File: src/rtl/rs232_recv_frame.sv
// Parametrised UART receiver: N data bits, optional parity, 1/2 stop bits, valid/ready output.
// Define RS232_RECV_MAJORITY_EN for 3-sample majority voting (decisions land one cycle later).
module rs232_recv_frame #(
  parameter int unsigned CLKS_PER_BIT = 10,
  parameter int unsigned DATA_BITS    = 8,
  parameter int unsigned PARITY       = 0,
  parameter int unsigned STOP_BITS    = 1
) (
  input  logic                 clk,
  input  logic                 resetn,
  input  logic                 rx,
  output logic [DATA_BITS-1:0] data_out,
  output logic                 data_valid,
  input  logic                 data_ready,
  output logic                 parity_err,
  output logic                 frame_err,
  output logic                 overrun
);

  localparam int unsigned CycW = $clog2(CLKS_PER_BIT) + 1;
  localparam int unsigned IdxW = $clog2(DATA_BITS);
`ifdef RS232_RECV_MAJORITY_EN
  localparam int unsigned MajDelay = 1;
`else
  localparam int unsigned MajDelay = 0;
`endif
  localparam logic [CycW-1:0] StartAt = CycW'(CLKS_PER_BIT / 2 + MajDelay);
  localparam logic [CycW-1:0] BitLast = CycW'(CLKS_PER_BIT);

  typedef enum logic [2:0] {StIdle, StStart, StData, StParity, StStop, StBreak} state_e;

  state_e               state;
  logic                 rx_meta, rxs;
  logic [CycW-1:0]      cyc;
  logic [IdxW-1:0]      bit_idx;
  logic                 stop_idx, stop_bad;
  logic                 par_acc, par_bad;
  logic [DATA_BITS-1:0] shreg;
  logic                 sample_bit, sample_now;

`ifdef RS232_RECV_MAJORITY_EN
  logic rx_d1, rx_d2;
  assign sample_bit = (rx_d1 & rx_d2) | (rx_d1 & rxs) | (rx_d2 & rxs);
`else
  assign sample_bit = rxs;
`endif

  // The start bit is sampled half a bit in; every later bit one full bit after the previous.
  assign sample_now = (state == StStart) ? (cyc == StartAt) : (cyc == BitLast);

  always_ff @(posedge clk or negedge resetn) begin
    if (!resetn) begin
      rx_meta    <= 1'b1;
      rxs        <= 1'b1;
`ifdef RS232_RECV_MAJORITY_EN
      rx_d1      <= 1'b1;
      rx_d2      <= 1'b1;
`endif
      state      <= StIdle;
      cyc        <= '0;
      bit_idx    <= '0;
      stop_idx   <= 1'b0;
      stop_bad   <= 1'b0;
      par_acc    <= 1'b0;
      par_bad    <= 1'b0;
      shreg      <= '0;
      data_out   <= '0;
      data_valid <= 1'b0;
      parity_err <= 1'b0;
      frame_err  <= 1'b0;
      overrun    <= 1'b0;
    end else begin
      rx_meta   <= rx;
      rxs       <= rx_meta;
`ifdef RS232_RECV_MAJORITY_EN
      rx_d1     <= rxs;
      rx_d2     <= rx_d1;
`endif
      frame_err <= 1'b0;
      if (data_valid && data_ready) data_valid <= 1'b0;

      case (state)
        StIdle: begin
          // The detect cycle itself counts as cyc 0.
          if (!rxs) begin
            cyc   <= CycW'(1);
            state <= StStart;
          end
        end
        StStart: begin
          if (sample_now) begin
            cyc <= CycW'(1);
            if (sample_bit) begin
              state <= StIdle;
            end else begin
              state   <= StData;
              bit_idx <= '0;
              par_acc <= 1'b0;
              par_bad <= 1'b0;
            end
          end else begin
            cyc <= cyc + CycW'(1);
          end
        end
        StData: begin
          if (sample_now) begin
            cyc     <= CycW'(1);
            shreg   <= {sample_bit, shreg[DATA_BITS-1:1]};
            par_acc <= par_acc ^ sample_bit;
            if (bit_idx == IdxW'(DATA_BITS - 1)) begin
              stop_idx <= 1'b0;
              stop_bad <= 1'b0;
              state    <= (PARITY != 0) ? StParity : StStop;
            end else begin
              bit_idx <= bit_idx + IdxW'(1);
            end
          end else begin
            cyc <= cyc + CycW'(1);
          end
        end
        StParity: begin
          if (sample_now) begin
            cyc     <= CycW'(1);
            par_bad <= (PARITY == 1) ? ~(par_acc ^ sample_bit) : (par_acc ^ sample_bit);
            state   <= StStop;
          end else begin
            cyc <= cyc + CycW'(1);
          end
        end
        StStop: begin
          if (sample_now) begin
            cyc <= CycW'(1);
            if (stop_idx == 1'(STOP_BITS - 1)) begin
              if (stop_bad || !sample_bit) begin
                frame_err <= 1'b1;
                state     <= StBreak;
              end else begin
                state <= StIdle;
                // A word still waiting and not being taken this cycle wins; the new one is lost.
                if (!data_valid || data_ready) begin
                  data_out   <= shreg;
                  parity_err <= par_bad;
                  data_valid <= 1'b1;
                end else begin
                  overrun <= 1'b1;
                end
              end
            end else begin
              stop_idx <= 1'b1;
              stop_bad <= !sample_bit;
            end
          end else begin
            cyc <= cyc + CycW'(1);
          end
        end
        StBreak: begin
          if (rxs) state <= StIdle;
        end
        default: state <= StIdle;
      endcase
    end
  end

endmodule

File: config.mk
export PLATFORM = ihp-sg13g2
export DESIGN_NAME = rs232_recv_frame
export DESIGN_NICKNAME = d
export VERILOG_FILES = /design/src/rtl/rs232_recv_frame.sv
export SDC_FILE = /design/constraint.sdc
export NUM_CORES = 1
export LEC_CHECK = 0
export BUFFER_PORTS_ARGS = -buffer_cell sg13g2_buf_4
export CORE_AREA = 18 18 118 121
export CTS_CLUSTER_DIAMETER = 60
export CTS_CLUSTER_SIZE = 7
export DETAILED_ROUTE_END_ITERATION = 7
export DIE_AREA = 0 0 136 139
export GPL_TIMING_DRIVEN = 0
export HOLD_SLACK_MARGIN = 0.02
export SYNTH_ARGS = -nofsm -noshare
export SYNTH_HDL_FRONTEND = slang
export SYNTH_SLANG_ARGS = --single-unit
File: constraint.sdc
create_clock -name clk -period 1.2 [get_ports clk]
set_input_delay 0.06 -clock clk [delete_from_list [all_inputs] [get_ports clk]]
set_output_delay 0.06 -clock clk [all_outputs]
set_load 0.05 [all_outputs]
-- Yosys cells after proc, flatten, opt, wreduce, memory -nomap -nowiden
Cells that the tools add are included.
- bits in registers: 37
- mux-type cells: 43
- bitwise gates (word level): 4
- equality and inequality tests: 19
- add/sub/neg operators: 2
- reductions and logical operators: 21
- operators with widths (operator ; number):
    $mux 3 ; 13
    $ne 2x2->1 const B ; 11
    $mux 1 ; 20
    $reduce_and 5->1 ; 4
    $pmux 3 s6 ; 1
    $reduce_and 4->1 ; 3
    $mux 5 ; 2
    $pmux 5 s2 ; 1
    $eq 3x3->1 const B ; 3
    $pmux 1 s2 ; 4
    $reduce_and 8->1 ; 1
    $reduce_bool 2->1 ; 4
    $eq 3x2->1 const B ; 2
    $pmux 3 s2 ; 1
    $add 5x1->5 const B ; 1
    $eq 5x3->1 const B ; 1
    $eq 5x4->1 const B ; 1
    $reduce_and 2->1 ; 2
    $reduce_or 4->1 ; 1
    $add 3x1->3 const B ; 1
    $eq 3x1->1 const B ; 1
    $logic_not 3->1 ; 1
    $not 1->1 ; 3
    $logic_not 1->1 ; 2
    other kinds (4) ; 5

-- Logic depth before layout (Yosys ltp)
Gate-level depths: netlist of run 1.
- depth after elaboration: 7
- mapped depth: 7
- depth with buffers taken out: 5

-- Worst setup path before layout of run 1
No wires, ideal clock.
- kind: reg2reg
- start point: reg cyc[2]
- end point: reg data_out[0]
- cell stages (with the launch flop): 7
- library setup time: 0.123 ns
- arrival time: 1.074 ns
- slack: 0.003 ns
- clock period less this slack: 1.197 ns
- data required time: 1.077 ns
- path buffers: 1
- path through: dfrbpq_1 > nand2b_2 > nor3_2 > and4_1 > nor2b_2 > buf_8 > mux2_1
- cells in the longest elaborated chain, start to end: 3
- elaborated cells on any way between the ends: 4
- those cells by class: eq/ne: 2; mux: 1; reduce/logical: 1
- RTL lines (item ; line ; source):
    start, declared ; 34 ; logic [CycW-1:0] cyc;
    start signal, assigned ; 86 ; cyc <= CycW'(1);
    start signal, assigned ; 92 ; cyc <= CycW'(1);
    start signal, assigned ; 102 ; cyc <= cyc + CycW'(1);
    $eq 5x4->1 or $eq 5x3->1 (tied branches) ; 49 ; assign sample_now = (state == StStart) ? (cyc == StartAt) : (cyc == BitLast);
    $mux 1 * ; 49 ;
    $reduce_and 5->1 (no line) * ; n/a ;
    end signal, assigned ; 141 ; data_out <= shreg;
    end, declared ; 12 ; output logic [DATA_BITS-1:0] data_out,
Mark *: on every way between the ends. The rest lies on a longest branch, timed or not.
A chain may end at the register's enable or synchronous reset.

-- Worst setup path in the final report of run 1
- start point: reg cyc[2]
- end point: reg data_out[6]
The elaborated chain is that of the path after synthesis.

==> results.txt, run 1 <==
The wire length after detailed routing came out at 5.901 mm. From synthesis to final layout, the design area changed by 20.34%. The critical path is of the reg -> reg type. The peak ir drop on the vdd network came out at 5.919 mV.

Of the total power, combinational logic draws 27.6%. The die area is 0.01890 mm². Setup repair after global routing could not meet its margin everywhere. The final weighted congestion in routability-driven placement came out at 0.4355. The post-synthesis xor/xnor area fraction is 0.8588%.

Dividing the detail-routed wire length by the instance count gives 23.42 µm. The fraction of the cycle the final worst path needs came out at 98.32%. The most frequently used flop master after synthesis is sg13g2_dfrbpq_1. The fraction of the mapped netlist area in compound gates is 10.57%. The maximum operating frequency came out at 0.8476 GHz. The clock skew came out at 0.005669 ns.

The number of antenna violations at the first check in global routing is 0. The tool flagged a number of max-cap violations equal to 0. The count of boundary I/O pins came out at 16. The slowest stage of the critical path is the sg13g2_dfrbpq_2 cell.

The synthesis warning total came out at 1. The number of register bits inferred by synthesis is 36. For the worst-skew pair, the clock arrives at the later sink with an insertion delay of 0.22 ns. The net count after synthesis is 195. Detailed placement ended at an HPWL of 4.251 mm. The proportion of power drawn by flip-flops and latches came out at 56.3%. The path category of the worst min-delay check is in -> reg. The number of max-fanout violations in the final report is 0. Summed over all nets, the switching power comes to 906.1 µW. Measured along the y axis, the die boundary spans 139 µm. The tree is rooted in a sg13g2_buf_4. The global routing usage summed across all routing layers is 4.360%. The ratio of cells with drive above 1 in the final layout came out at 20.24%. The count of nets left with antenna violations after detail routing came out at 0. The number of placed instances, taps included is 222. The number of buffer and inverter stages on the critical path is 1. The remaining routing DRC violations is 0.

Across the placement rows, the number of tap cells is 0. The residual overflow from global routing is 0. The floorplan has 27 rows. The simple logic cell fraction of the synthesized area is 21.42%. The commonest cells after synthesis are sg13g2_dfrbpq_1 (36), sg13g2_o21ai_1 (18), sg13g2_mux2_1 (17), sg13g2_nand2_1 (16), sg13g2_nor2_1 (12). For this design the static power due to leakage is 0.4024 µW. The gate count of the mapped netlist is 191. In this run the horizontal extent of the chip is 136 µm. The area of the mapped netlist is 0.003380 mm². The amount of wire on Metal3 after detailed routing came out at 2.571 mm. The sum of Metal4 wire segment lengths after detailed routing came out at 179 µm. After synthesis, the largest family of logic cells by area is simple AND/OR/NAND/NOR gates. Sequential elements use 52.18% of the synthesized area. The critical path goes through nand2b_2 -> nor3_2 -> and4_1 -> nor2b_2 -> buf_8 -> mux2_1. The number of max-slew violations in the final report came out at 0.

The detailed-routing iteration count for the pre-antenna-repair pass is 4. The total clock sinks came out at 36. The kind of cell with the highest combined delay along the critical path is simple AND/OR/NAND/NOR gates. The remaining max-slew budget at the tightest pin is 90.64%. STA classifies the critical path endpoint as a flop. The global-route wire length before repair is 9.266 mm.

The Metal2 layer wirelength in the final routing came out at 3.150 mm. The number of buffers between clock root and the deepest sink is 2. The library cell with the largest summed area after synthesis is sg13g2_dfrbpq_1. The proportion of synthesized area in mux cells came out at 10.25%. The repair_antennas step left the layout with diodes totalling 0. The shortest period the worst path allows is 1.180 ns. Clock-pin slew was measured on the worst setup and hold paths at 0.04 ns. Yosys attributes the largest share of cell area to sg13g2_dfrbpq_1 (52%), sg13g2_mux2_1 (9.1%), sg13g2_o21ai_1 (4.8%). The H-tree depth is 3. After synthesis, the netlist uses 31 different library cells. The largest net degree at the start of global routing came out at 9.

The total number of vias came out at 1578. Per report_power, the clock group accounts for 16.1% of the total. The final non-filler cell total came out at 252. For this design the ratio of total power to cell area is 856.5 mW/mm². The initial standard-cell utilization of the core is 33.33%. The core outline area came out at 0.01014 mm². The transition time at the pin with the least slew margin is 0.2347 ns. Using the TritonRoute via totals, the vias-per-cell ratio works out to 6.262. The synthesized area divided by synthesized cell count came out at 17.70 µm². Yosys instantiated no cell more often than sg13g2_dfrbpq_1. TritonCTS built the clock tree. The number of global-route vias before repair is 1526. The area fraction of the dominant cell type after synthesis came out at 52.18%.

Of the total power, the share spent switching nets is 26.01%. The number of violations reported at the end of detailed-routing iteration 0 came out at 103. The number of nets in the layout is 254. For this run, the slowest stage of the critical path takes 0.20 ns. The internal power contribution is 2578 µW.

The run finished with clean final reports. Along the worst path, the maximum fanout reaches 8. The number of buffers created by CTS is 9. The final setup violation count is 0. The minimum setup slack in the final design came out at 0.02015 ns. The port buffer count is 15. The worst setup path is launched from a flop. The required time at the endpoint of the critical path came out at 1.30 ns. The data arrival time at the worst-slack endpoint is 1.28 ns. Prior to clock tree synthesis, the placed netlist has a worst setup slack of -0.5441 ns. The final hold violation count came to 0.
-- worst reg2reg max path: stages (launching register included) --
cell             delay (ns)
sg13g2_dfrbpq_2        0.20
sg13g2_nand2b_2        0.13
sg13g2_nor3_2          0.14
sg13g2_and4_1          0.18
sg13g2_nor2b_2         0.14
sg13g2_buf_8           0.11
sg13g2_mux2_1          0.16
-- layout make-up --
| class | instances | area [µm²] |
|---|---|---|
| Fill cell | 622 | 6073 |
| Sequential cell | 36 | 1771 |
| Multi-Input combinational cell | 135 | 1491 |
| Timing Repair Buffer | 50 | 537.1 |
| Clock buffer | 9 | 130.6 |
| Buffer | 8 | 61.69 |
| Inverter | 10 | 54.43 |
| Clock inverter | 4 | 21.77 |
-- layout by cell type (no fill, tap or decap), types with 6 or more instances in the layout --
cell	instances
sg13g2_nand2_1	16
sg13g2_a21o_1	6
sg13g2_nor2_1	10
sg13g2_o21ai_1	18
sg13g2_a21oi_1	7
sg13g2_buf_4	26
sg13g2_buf_2	7
sg13g2_nand2b_1	7
sg13g2_mux2_1	16
sg13g2_nand3_1	11
sg13g2_buf_1	31
sg13g2_inv_1	14
sg13g2_dfrbpq_1	32
-- metal layers --
layer   track usage, %  part of all wire, %
Metal2           10.74                   53
Metal5               0                    0
Metal3           7.038                   44
Metal4               0                  3.0
-- cells by family after synthesis --
kind of cell / count (synthesis)
simple gates: 79
flops: 36
xor+xnor: 2
mux: 18
buf+inv: 20
compound gates: 36
-- stage by stage --
| stage | total power (µW) | util, % | TNS, ns | hold WS [ns] | area, µm² |
|---|---|---|---|---|---|
| floorplan | 2556 | - | 0 | 0.1108 | 3380 |
| global placement | 2725 | 35.48 | -2.392 | 0.1811 | 3598 |
| detailed placement | 2784 | 36.63 | -7.709 | 0.1823 | 3714 |
| CTS | 3414 | 39.43 | -0.08679 | 0.08842 | 3999 |
| global route | 3648 | 40.11 | -0.4524 | 0.08371 | 4068 |
| finish | 3484 | 40.11 | 0 | 0.09331 | 4068 |
-- state kept, by name, indices dropped and copies added (netlist names) --
name	flops
rxs	1
bit_idx	3
rx_meta	1
frame_err	1
state	3
par_acc	1
par_bad	1
stop_bad	1
data_valid	1
parity_err	1
overrun	1
shreg	8
data_out	8
cyc	5
-- final timing paths --
path	startpoint	endpoint	slack [ns]	depth (start not counted)
worst max-delay path	cyc[2]	data_out[6]	0.02	6
worst min-delay path	data_ready	data_valid	0.09	3
worst max register to register	cyc[2]	data_out[6]	0.02	6
worst min register to register	rx_meta	rxs	0.20	0
max in group asynchronous	resetn	data_out[0]	0.63	3
min in group asynchronous	resetn	bit_idx[0]	0.22	2
-- repair_timing --
action                                  4_1_cts  5_1_grt
resized for setup                            20       11
setup buffers                                12        7
endpoints found under the setup margin       33       29
hold buffers                                  1        0
pin swaps                                     2        4
endpoints found under the hold margin         1        0
-- power by group through the flow --
| stage | clock network (µW) | logic (µW) | registers [µW] |
|---|---|---|---|
| CTS | 571 | 887 | 1960 |
| floorplan | 0 | 609 | 1950 |
| finish | 561 | 962 | 1960 |
| global placement | 0 | 751 | 1970 |
| detailed placement | 0 | 819 | 1970 |
| global route | 622 | 1050 | 1970 |
(Power assumes the default switching activity.)
==> run 2: changes to the inputs <==
Settings changed: CORE_AREA 18 18 118 121 to 18 18 126 129, CTS_BUF_LIST set to sg13g2_buf_8, DIE_AREA 0 0 136 139 to 0 0 144 147, SETUP_SLACK_MARGIN set to 0.05.
==> run 2 against run 1 <==
  * The flow now finishes with violations (negative setup slack)
  * Combinational power rose by 15%
  * First-iteration DRC count rose by 11%
  * Register-to-register slack got worse by 0.04 ns
  * Clock skew fell by 0.0028 ns
  * Critical path type unchanged
  * Clock power rose by 56%
  * Total power rose by 14%
  * Via count rose by 0.57%
  * Routed wire length rose by 8.8%
  * Final cell count rose by 4.0%
  * Critical endpoint is now data_out[5]
  * Worst setup slack got worse by 0.037 ns
==> results.txt, run 2 (synthesized netlist as in run 1, its figures left out) <==
The critical path is of the reg -> reg type. The leakage power is 0.4918 µW (+22%). The final reports fail on negative setup slack. The maximum operating frequency came out at 0.8217 GHz (-3.1%). The source-to-sink clock delay at the later pin of the worst-skew pair is 0.17 ns (-0.05 ns). The top cell types in the final layout, fill and taps aside, are sg13g2_buf_1 (34), sg13g2_dfrbpq_1 (32), sg13g2_o21ai_1 (18). The final weighted congestion in routability-driven placement is 0.4672 (+7.3%). The wire length after detailed routing came out at 6.421 mm (+8.8%).

The vertical extent of the die came out at 147 µm (+5.8%). TritonCTS built the clock tree. The shortest period the worst path allows came out at 1.217 ns (+0.03717 ns). The worst hold margin is 0.1462 ns (+0.05285 ns).

The per-cell routed wire length is 24.51 µm (+4.7%). The remaining max-slew budget at the tightest pin is 90.60% (about the same). The die area came to 0.02117 mm² (+12%).

The cell area power density is 895.9 mW/mm² (+4.6%). The commonest non-fill, non-tap cell in the layout is sg13g2_buf_1. The global routing usage summed across all routing layers was 4.174% (-0.19 points).

The post-layout utilization of the core came out at 37.52% (-2.6 points). CTS placed an instance of sg13g2_buf_8 at the clock tree root. The core outline area is 0.01179 mm² (+16%). The setup slack at placement came out at -0.5539 ns (-0.009813 ns). The number of max-slew violations in the final report is 0 (unchanged). The residual overflow from global routing is 0 (unchanged). The path category of the worst min-delay check is in -> reg. The largest registers in the layout are data_out (8), shreg (8), cyc (5).

The number of max-fanout violations in the final report came out at 0 (unchanged). The ratio of cells with drive above 1 in the final layout was 24.43% (+4.2 points). The filler cell count in the final layout is 733 (+18%). The total number of vias came to 1587 (+0.57%). The maximum fanout count along the critical path is 8 (unchanged). The detailed-routing iteration count for the pre-antenna-repair pass is 4 (unchanged). The number of antenna violations at the first check in global routing is 0 (unchanged). The final hold violation count is 0 (unchanged). The peak ir drop on the vdd network came to 6.507 mV (+9.9%). STA classifies the critical path startpoint as a flop.

The H-tree depth was 3 (unchanged). The number of buffers between clock root and the deepest sink is 2 (unchanged). The floorplan row count is 29 (+7.4%). The count of max-cap constraint violations came to 0 (unchanged). The remaining routing DRC violations is 0 (unchanged). The run finished, with violations left. The total clock sinks came out at 36 (unchanged). The final setup violation count is 8 (+8). The clock-pin slew on the worst setup and hold paths is 0.03 ns (about the same). The count of nets left with antenna violations after detail routing is 0 (unchanged). The port buffer count came out at 15 (unchanged). The count of boundary I/O pins is 16 (unchanged).

The number of violations reported at the end of detailed-routing iteration 0 came out at 114 (+11%). The chip width came out at 144 µm (+5.9%). The ratio of routed vias to standard cells came out at 6.057 (-3.3%). The diode insertion count for antenna repair came out at 0 (unchanged). The minimum setup slack in the final design came out at -0.01702 ns (-0.03717 ns). The final non-filler cell total is 262 (+4.0%). The tapcell count came out at 0 (unchanged). The fraction of the cycle the final worst path needs came out at 101.4% (+3.1 points).

The number of nets in the layout came out at 264 (+3.9%). The global-route wire length before repair is 10.09 mm (+8.9%). The detailed-placement wirelength estimate is 4.436 mm (+4.4%). The clock skew is 0.002870 ns (-0.002799 ns).

The number of global-route vias before repair came out at 1556 (+2.0%). The largest net degree at the start of global routing came out at 9 (unchanged). The number of buffers created by CTS is 9 (unchanged). The initial standard-cell utilization of the core came out at 28.68% (-4.7 points). The required time at the endpoint of the critical path was 1.25 ns (-0.05 ns). Setup repair after global routing could not meet its margin everywhere. The layout overhead on the synthesized area is 30.81%.

The transition time at the pin with the least slew margin came out at 0.2358 ns (+0.001160 ns). The data arrival time at the worst-slack endpoint is 1.27 ns (about the same). The capturing element type of the critical path is a flop. The number of placed instances, taps included is 222 (unchanged).
run 2: layer usage:
metal | vias up | routed length [µm] | part of all wire [%] | track usage [%]
Metal1 | 839 | - | - | -
Metal2 | 708 | 3660 | 57 | 11.47
Metal3 | 40 | 2543 | 40 | 5.992
Metal4 | 0 | 216 | 3.4 | 0
Metal5 | - | 0 | 0 | 0
run 2: final timing paths:
kind	slack, ns	endpoint	from	cells after the start
max	-0.02	data_out[5]	cyc[0]	8
min	0.15	data_valid	data_ready	3
min reg2reg	0.19	rxs	rx_meta	0
min in group asynchronous	0.24	cyc[1]	resetn	2
max reg2reg	-0.02	data_out[5]	cyc[0]	8
max in group asynchronous	0.45	bit_idx[2]	resetn	4
run 2: area by class of cell:
| cell class | count | area [µm²] | share of cell area, % |
|---|---|---|---|
| sequential | 36 | 1771 | 40.05 |
| multi-input combinational | 135 | 1524 | 34.47 |
| timing repair buffer | 59 | 722.1 | 16.33 |
| clock buffer | 9 | 212.3 | 4.801 |
| buffer | 9 | 116.1 | 2.626 |
| inverter | 10 | 54.43 | 1.231 |
| clock inverter | 4 | 21.77 | 0.4924 |
run 2: critical path, stage by stage, from the launching register on:
cell             delay, ns
sg13g2_dfrbpq_1       0.18
sg13g2_buf_8          0.08
sg13g2_nand2b_2       0.11
sg13g2_nor3_2         0.13
sg13g2_and4_1         0.17
sg13g2_nor2b_2        0.12
sg13g2_buf_8          0.09
sg13g2_buf_16         0.07
sg13g2_mux2_1         0.15
run 2: timing repair:
action,4_1_cts,5_1_grt
hold buffers,1,0
setup buffers,9,19
resized for setup,27,24
pin swaps,5,12
hold endpoints to repair,1,0
setup endpoints to repair,34,30
run 2: report_power, final:
| group | internal, µW | switching [µW] | total (µW) |
|---|---|---|---|
| logic | 544 | 570 | 1110 |
| registers | 1860 | 114 | 1970 |
| clock network | 559 | 315 | 874 |
run 2: per-stage QoR:
step / power [µW] / setup TNS, ns / area (µm²)
after global routing: 4148 / -0.6569 / 4422
after detailed placement: 2801 / -9.061 / 3714
after global placement: 2726 / -1.973 / 3598
after CTS: 3836 / -0.7399 / 4191
final: 3962 / -0.08937 / 4422
after floorplan: 2556 / 0 / 3380
==> run 3: changes to the inputs <==
Settings changed: CORE_AREA 18 18 126 129 to 18 18 118 121, DIE_AREA 0 0 144 147 to 0 0 136 139, RECOVER_POWER set to 100.
==> run 3 against run 2 <==
  * The flow still finishes with violations (negative setup slack)
  * Cell area down 2.8%
  * Flip-flop and latch count unchanged
  * Die area decreased by 11%
  * Clock skew about the same
  * Routed wire length fell by 1.6%
  * Global-route usage grew 0.56 points
  * Utilization up 4.9 points
  * Clock-buffer cell count is the same
  * Largest cell class unchanged
  * Critical path depth is 1 lower
==> results.txt, run 3 (synthesized netlist as in run 1, its figures left out) <==
The filler cell count in the final layout is 609 (-17%). The count of max-cap constraint violations came out at 0 (unchanged). The commonest non-fill, non-tap cell in the layout is sg13g2_buf_1. The depth of the most critical reg-to-reg path was 7 (-1). The diode insertion count for antenna repair came out at 0 (unchanged). The clock skew is 0.002499 ns (-0.0003710 ns). The fraction of Metal3 tracks used by global routing is 7.443% (+1.5 points). The count of nets left with antenna violations after detail routing is 0 (unchanged).

The shortest period the worst path allows came out at 1.203 ns (-0.01438 ns). The number of max-fanout violations in the final report came to 0 (unchanged). The ratio of routed vias to standard cells is 6.211 (+2.5%). The ratio of cells with drive above 1 in the final layout is 17.62% (-6.8 points). The global routing usage summed across all routing layers is 4.737% (+0.56 points). Tracing the worst setup path back leads to its startpoint at cyc[0]. The clock-pin slew on the worst setup and hold paths was 0.03 ns (about the same). The number of global-route vias before repair was 1611 (+3.5%). The number of stages on the worst setup path came out at 7 (-1). The maximum fanout count along the critical path came out at 3 (-5). The remaining max-slew budget at the tightest pin is 90.73% (+0.14 points). The number of antenna violations at the first check in global routing is 0 (unchanged).

The cell area power density is 917.1 mW/mm² (+2.4%). The number of buffer and inverter stages on the critical path came out at 2 (-1). The core outline area is 0.01014 mm² (-14%). The port buffer count came out at 15 (unchanged). The number of nets in the layout is 263 (-0.38%). The maximum cell stage delay along the critical path came out at 0.20 ns (+0.02 ns). The register-to-register path setup slack is -0.003 ns (about the same). The total power of the final layout is 3942 µW (-0.50%). The final hold violation count came out at 0 (unchanged).

The largest net degree at the start of global routing is 9 (unchanged). The worst register-to-register path begins at cyc[0]. The count of boundary I/O pins is 16 (unchanged). The die area came out at 0.01890 mm² (-11%). The wire length after detailed routing came out at 6.321 mm (-1.6%).

The tapcell count came out at 0 (unchanged). The worst setup path is captured at a flop. The critical path goes through nand2b_2 -> nor3_2 -> and4_1 -> nor2b_2 -> buf_8 -> buf_2 -> mux2_1. The peak ir drop on the vdd network came out at 6.420 mV (-1.3%). The floorplan row count came out at 27 (-6.9%). The data arrival time at the worst-slack endpoint is 1.25 ns (-0.02 ns). The most crowded layer after global routing is Metal2. The post-place instance area came to 0.003714 mm² (unchanged). The chip width came to 136 µm (-5.6%).

Setup repair after global routing could not meet its margin everywhere. The maximum operating frequency was 0.8315 GHz (+1.2%). The kind of cell with the highest combined delay along the critical path is simple AND/OR/NAND/NOR gates.

The design area came out at 0.004298 mm² (-2.8%). STA classifies the critical path startpoint as a flop. The Metal2 capacity usage during global routing is 11.92% (+0.45 points). The worst hold path depth came out at 3 (unchanged). The worst hold path belongs to the class in -> reg. The number of buffers between clock root and the deepest sink is 2 (unchanged).

The minimum setup slack in the final design is -0.002643 ns (+0.01438 ns). The final weighted congestion in routability-driven placement is 0.4355 (-6.8%). The number of buffers created by CTS was 9 (unchanged). The total number of vias is 1621 (+2.1%). The flow ran to the end, but the final reports show violations. In the layout the commonest cells are sg13g2_buf_1 (45), sg13g2_dfrbpq_1 (31), sg13g2_o21ai_1 (18). The required time at the endpoint of the critical path came out at 1.25 ns (about the same). The total clock sinks came out at 36 (unchanged).

The per-cell routed wire length was 24.22 µm (-1.2%). The final setup violation count is 2 (-6). The number of violations reported at the end of detailed-routing iteration 0 was 93 (-18%). The detailed-routing iteration count for the pre-antenna-repair pass came out at 4 (unchanged). Relative to the synthesized area, the layout overhead comes to 27.16%. The total area of multi-input combinational cells came out at 0.001495 mm² (-1.9%). The detailed-placement wirelength estimate is 4.357 mm (-1.8%). The source-to-sink clock delay at the later pin of the worst-skew pair came to 0.17 ns (about the same). The critical path is of the reg -> reg type. TritonCTS built the clock tree.

The final reports fail on negative setup slack. The initial standard-cell utilization of the core is 33.33% (+4.7 points). The fraction of the cycle the final worst path needs is 100.2% (-1.2 points). The leakage power came to 0.3926 µW (-20%). The remaining routing DRC violations is 0 (unchanged).

Clock tree synthesis selected as its root buffer the cell sg13g2_buf_8. The vertical extent of the die is 139 µm (-5.4%). The slowest stage of the critical path is the sg13g2_dfrbpq_2 cell. The global-route wire length before repair is 10.05 mm (-0.43%). In this run the most critical hold path is launched from data_ready. The largest registers in the layout are data_out (8), shreg (8), cyc (5).

The worst setup path endpoint is data_out[3]. The transition time at the pin with the least slew margin came out at 0.2324 ns (-0.003387 ns). The residual overflow from global routing came out at 0 (unchanged).

The footprint of the flip-flops and latches came out at 0.001773 mm² (+0.10%). The endpoint identified for the worst register-to-register timing path is data_out[3]. The H-tree depth is 3 (unchanged). The number of max-slew violations in the final report came out at 0 (unchanged).

The global routing usage on Metal4 came out at 0% (unchanged).
-- run 3: cell types whose count changed in the layout (fill, tap and decap cells not counted), sizes merged --
cell	previous run	this run
buf	76	73
dlygate4sd2	0	2
-- run 3: area by class of cell --
cell class	instances	share of cell area [%]
buffer	8	2.491
clock buffer	9	4.939
clock inverter	4	0.5065
inverter	10	1.266
multi-input combinational	135	34.78
sequential	36	41.24
timing repair buffer	59	14.77
-- run 3: layer usage --
layer | up-vias | wire [µm]
Metal1 | 832 | -
Metal2 | 758 | 3485
Metal3 | 31 | 2703
Metal4 | 0 | 132
Metal5 | - | 0
-- run 3: tightest hold or removal path, delay by kind of cell --
kind | cells | cell delay, ns
buffers and inverters | 1 | 0.06
AOI/OAI and AO/OA | 1 | 0.11
and+or+nand+nor | 1 | 0.06
-- run 3: how the worst min path moves through the flow --
stage                     slack [ns]       to
after floorplan                 0.11  rx_meta
final                           0.16  overrun
after global placement          0.18  rx_meta
after CTS                       0.16  overrun
after global routing            0.17  overrun
after detailed placement        0.18  rx_meta
-- run 3: through the flow --
step | TNS, ns | hold WS, ns | util, % | worst slack [ns] | instances
detailed placement | -8.338 | 0.1841 | 36.63 | -0.5609 | 222
global placement | -2.097 | 0.1809 | 35.48 | -0.1651 | 206
floorplan | 0 | 0.1108 | - | 0.01573 | 191
global route | -0.5745 | 0.1746 | 42.39 | -0.07714 | 261
finish | -0.003546 | 0.1635 | 42.39 | -0.002643 | 261
CTS | -1.654 | 0.1643 | 41.98 | -0.1304 | 254
-- run 3: report_power, final --
part,switching (µW),total [µW],internal (µW)
clock,328,887,559
combinational,541,1070,531
sequential,119,1980,1860
total,988,3940,2950
-- run 3: repair_timing --
item                                   CTS  global route
setup buffers                           18            10
cloned                                   0             0
pin swaps                                5             8
resized for setup                       25            19
endpoints found under the hold margin    1             0
hold buffers                             1             0
setup endpoints to repair               34            31
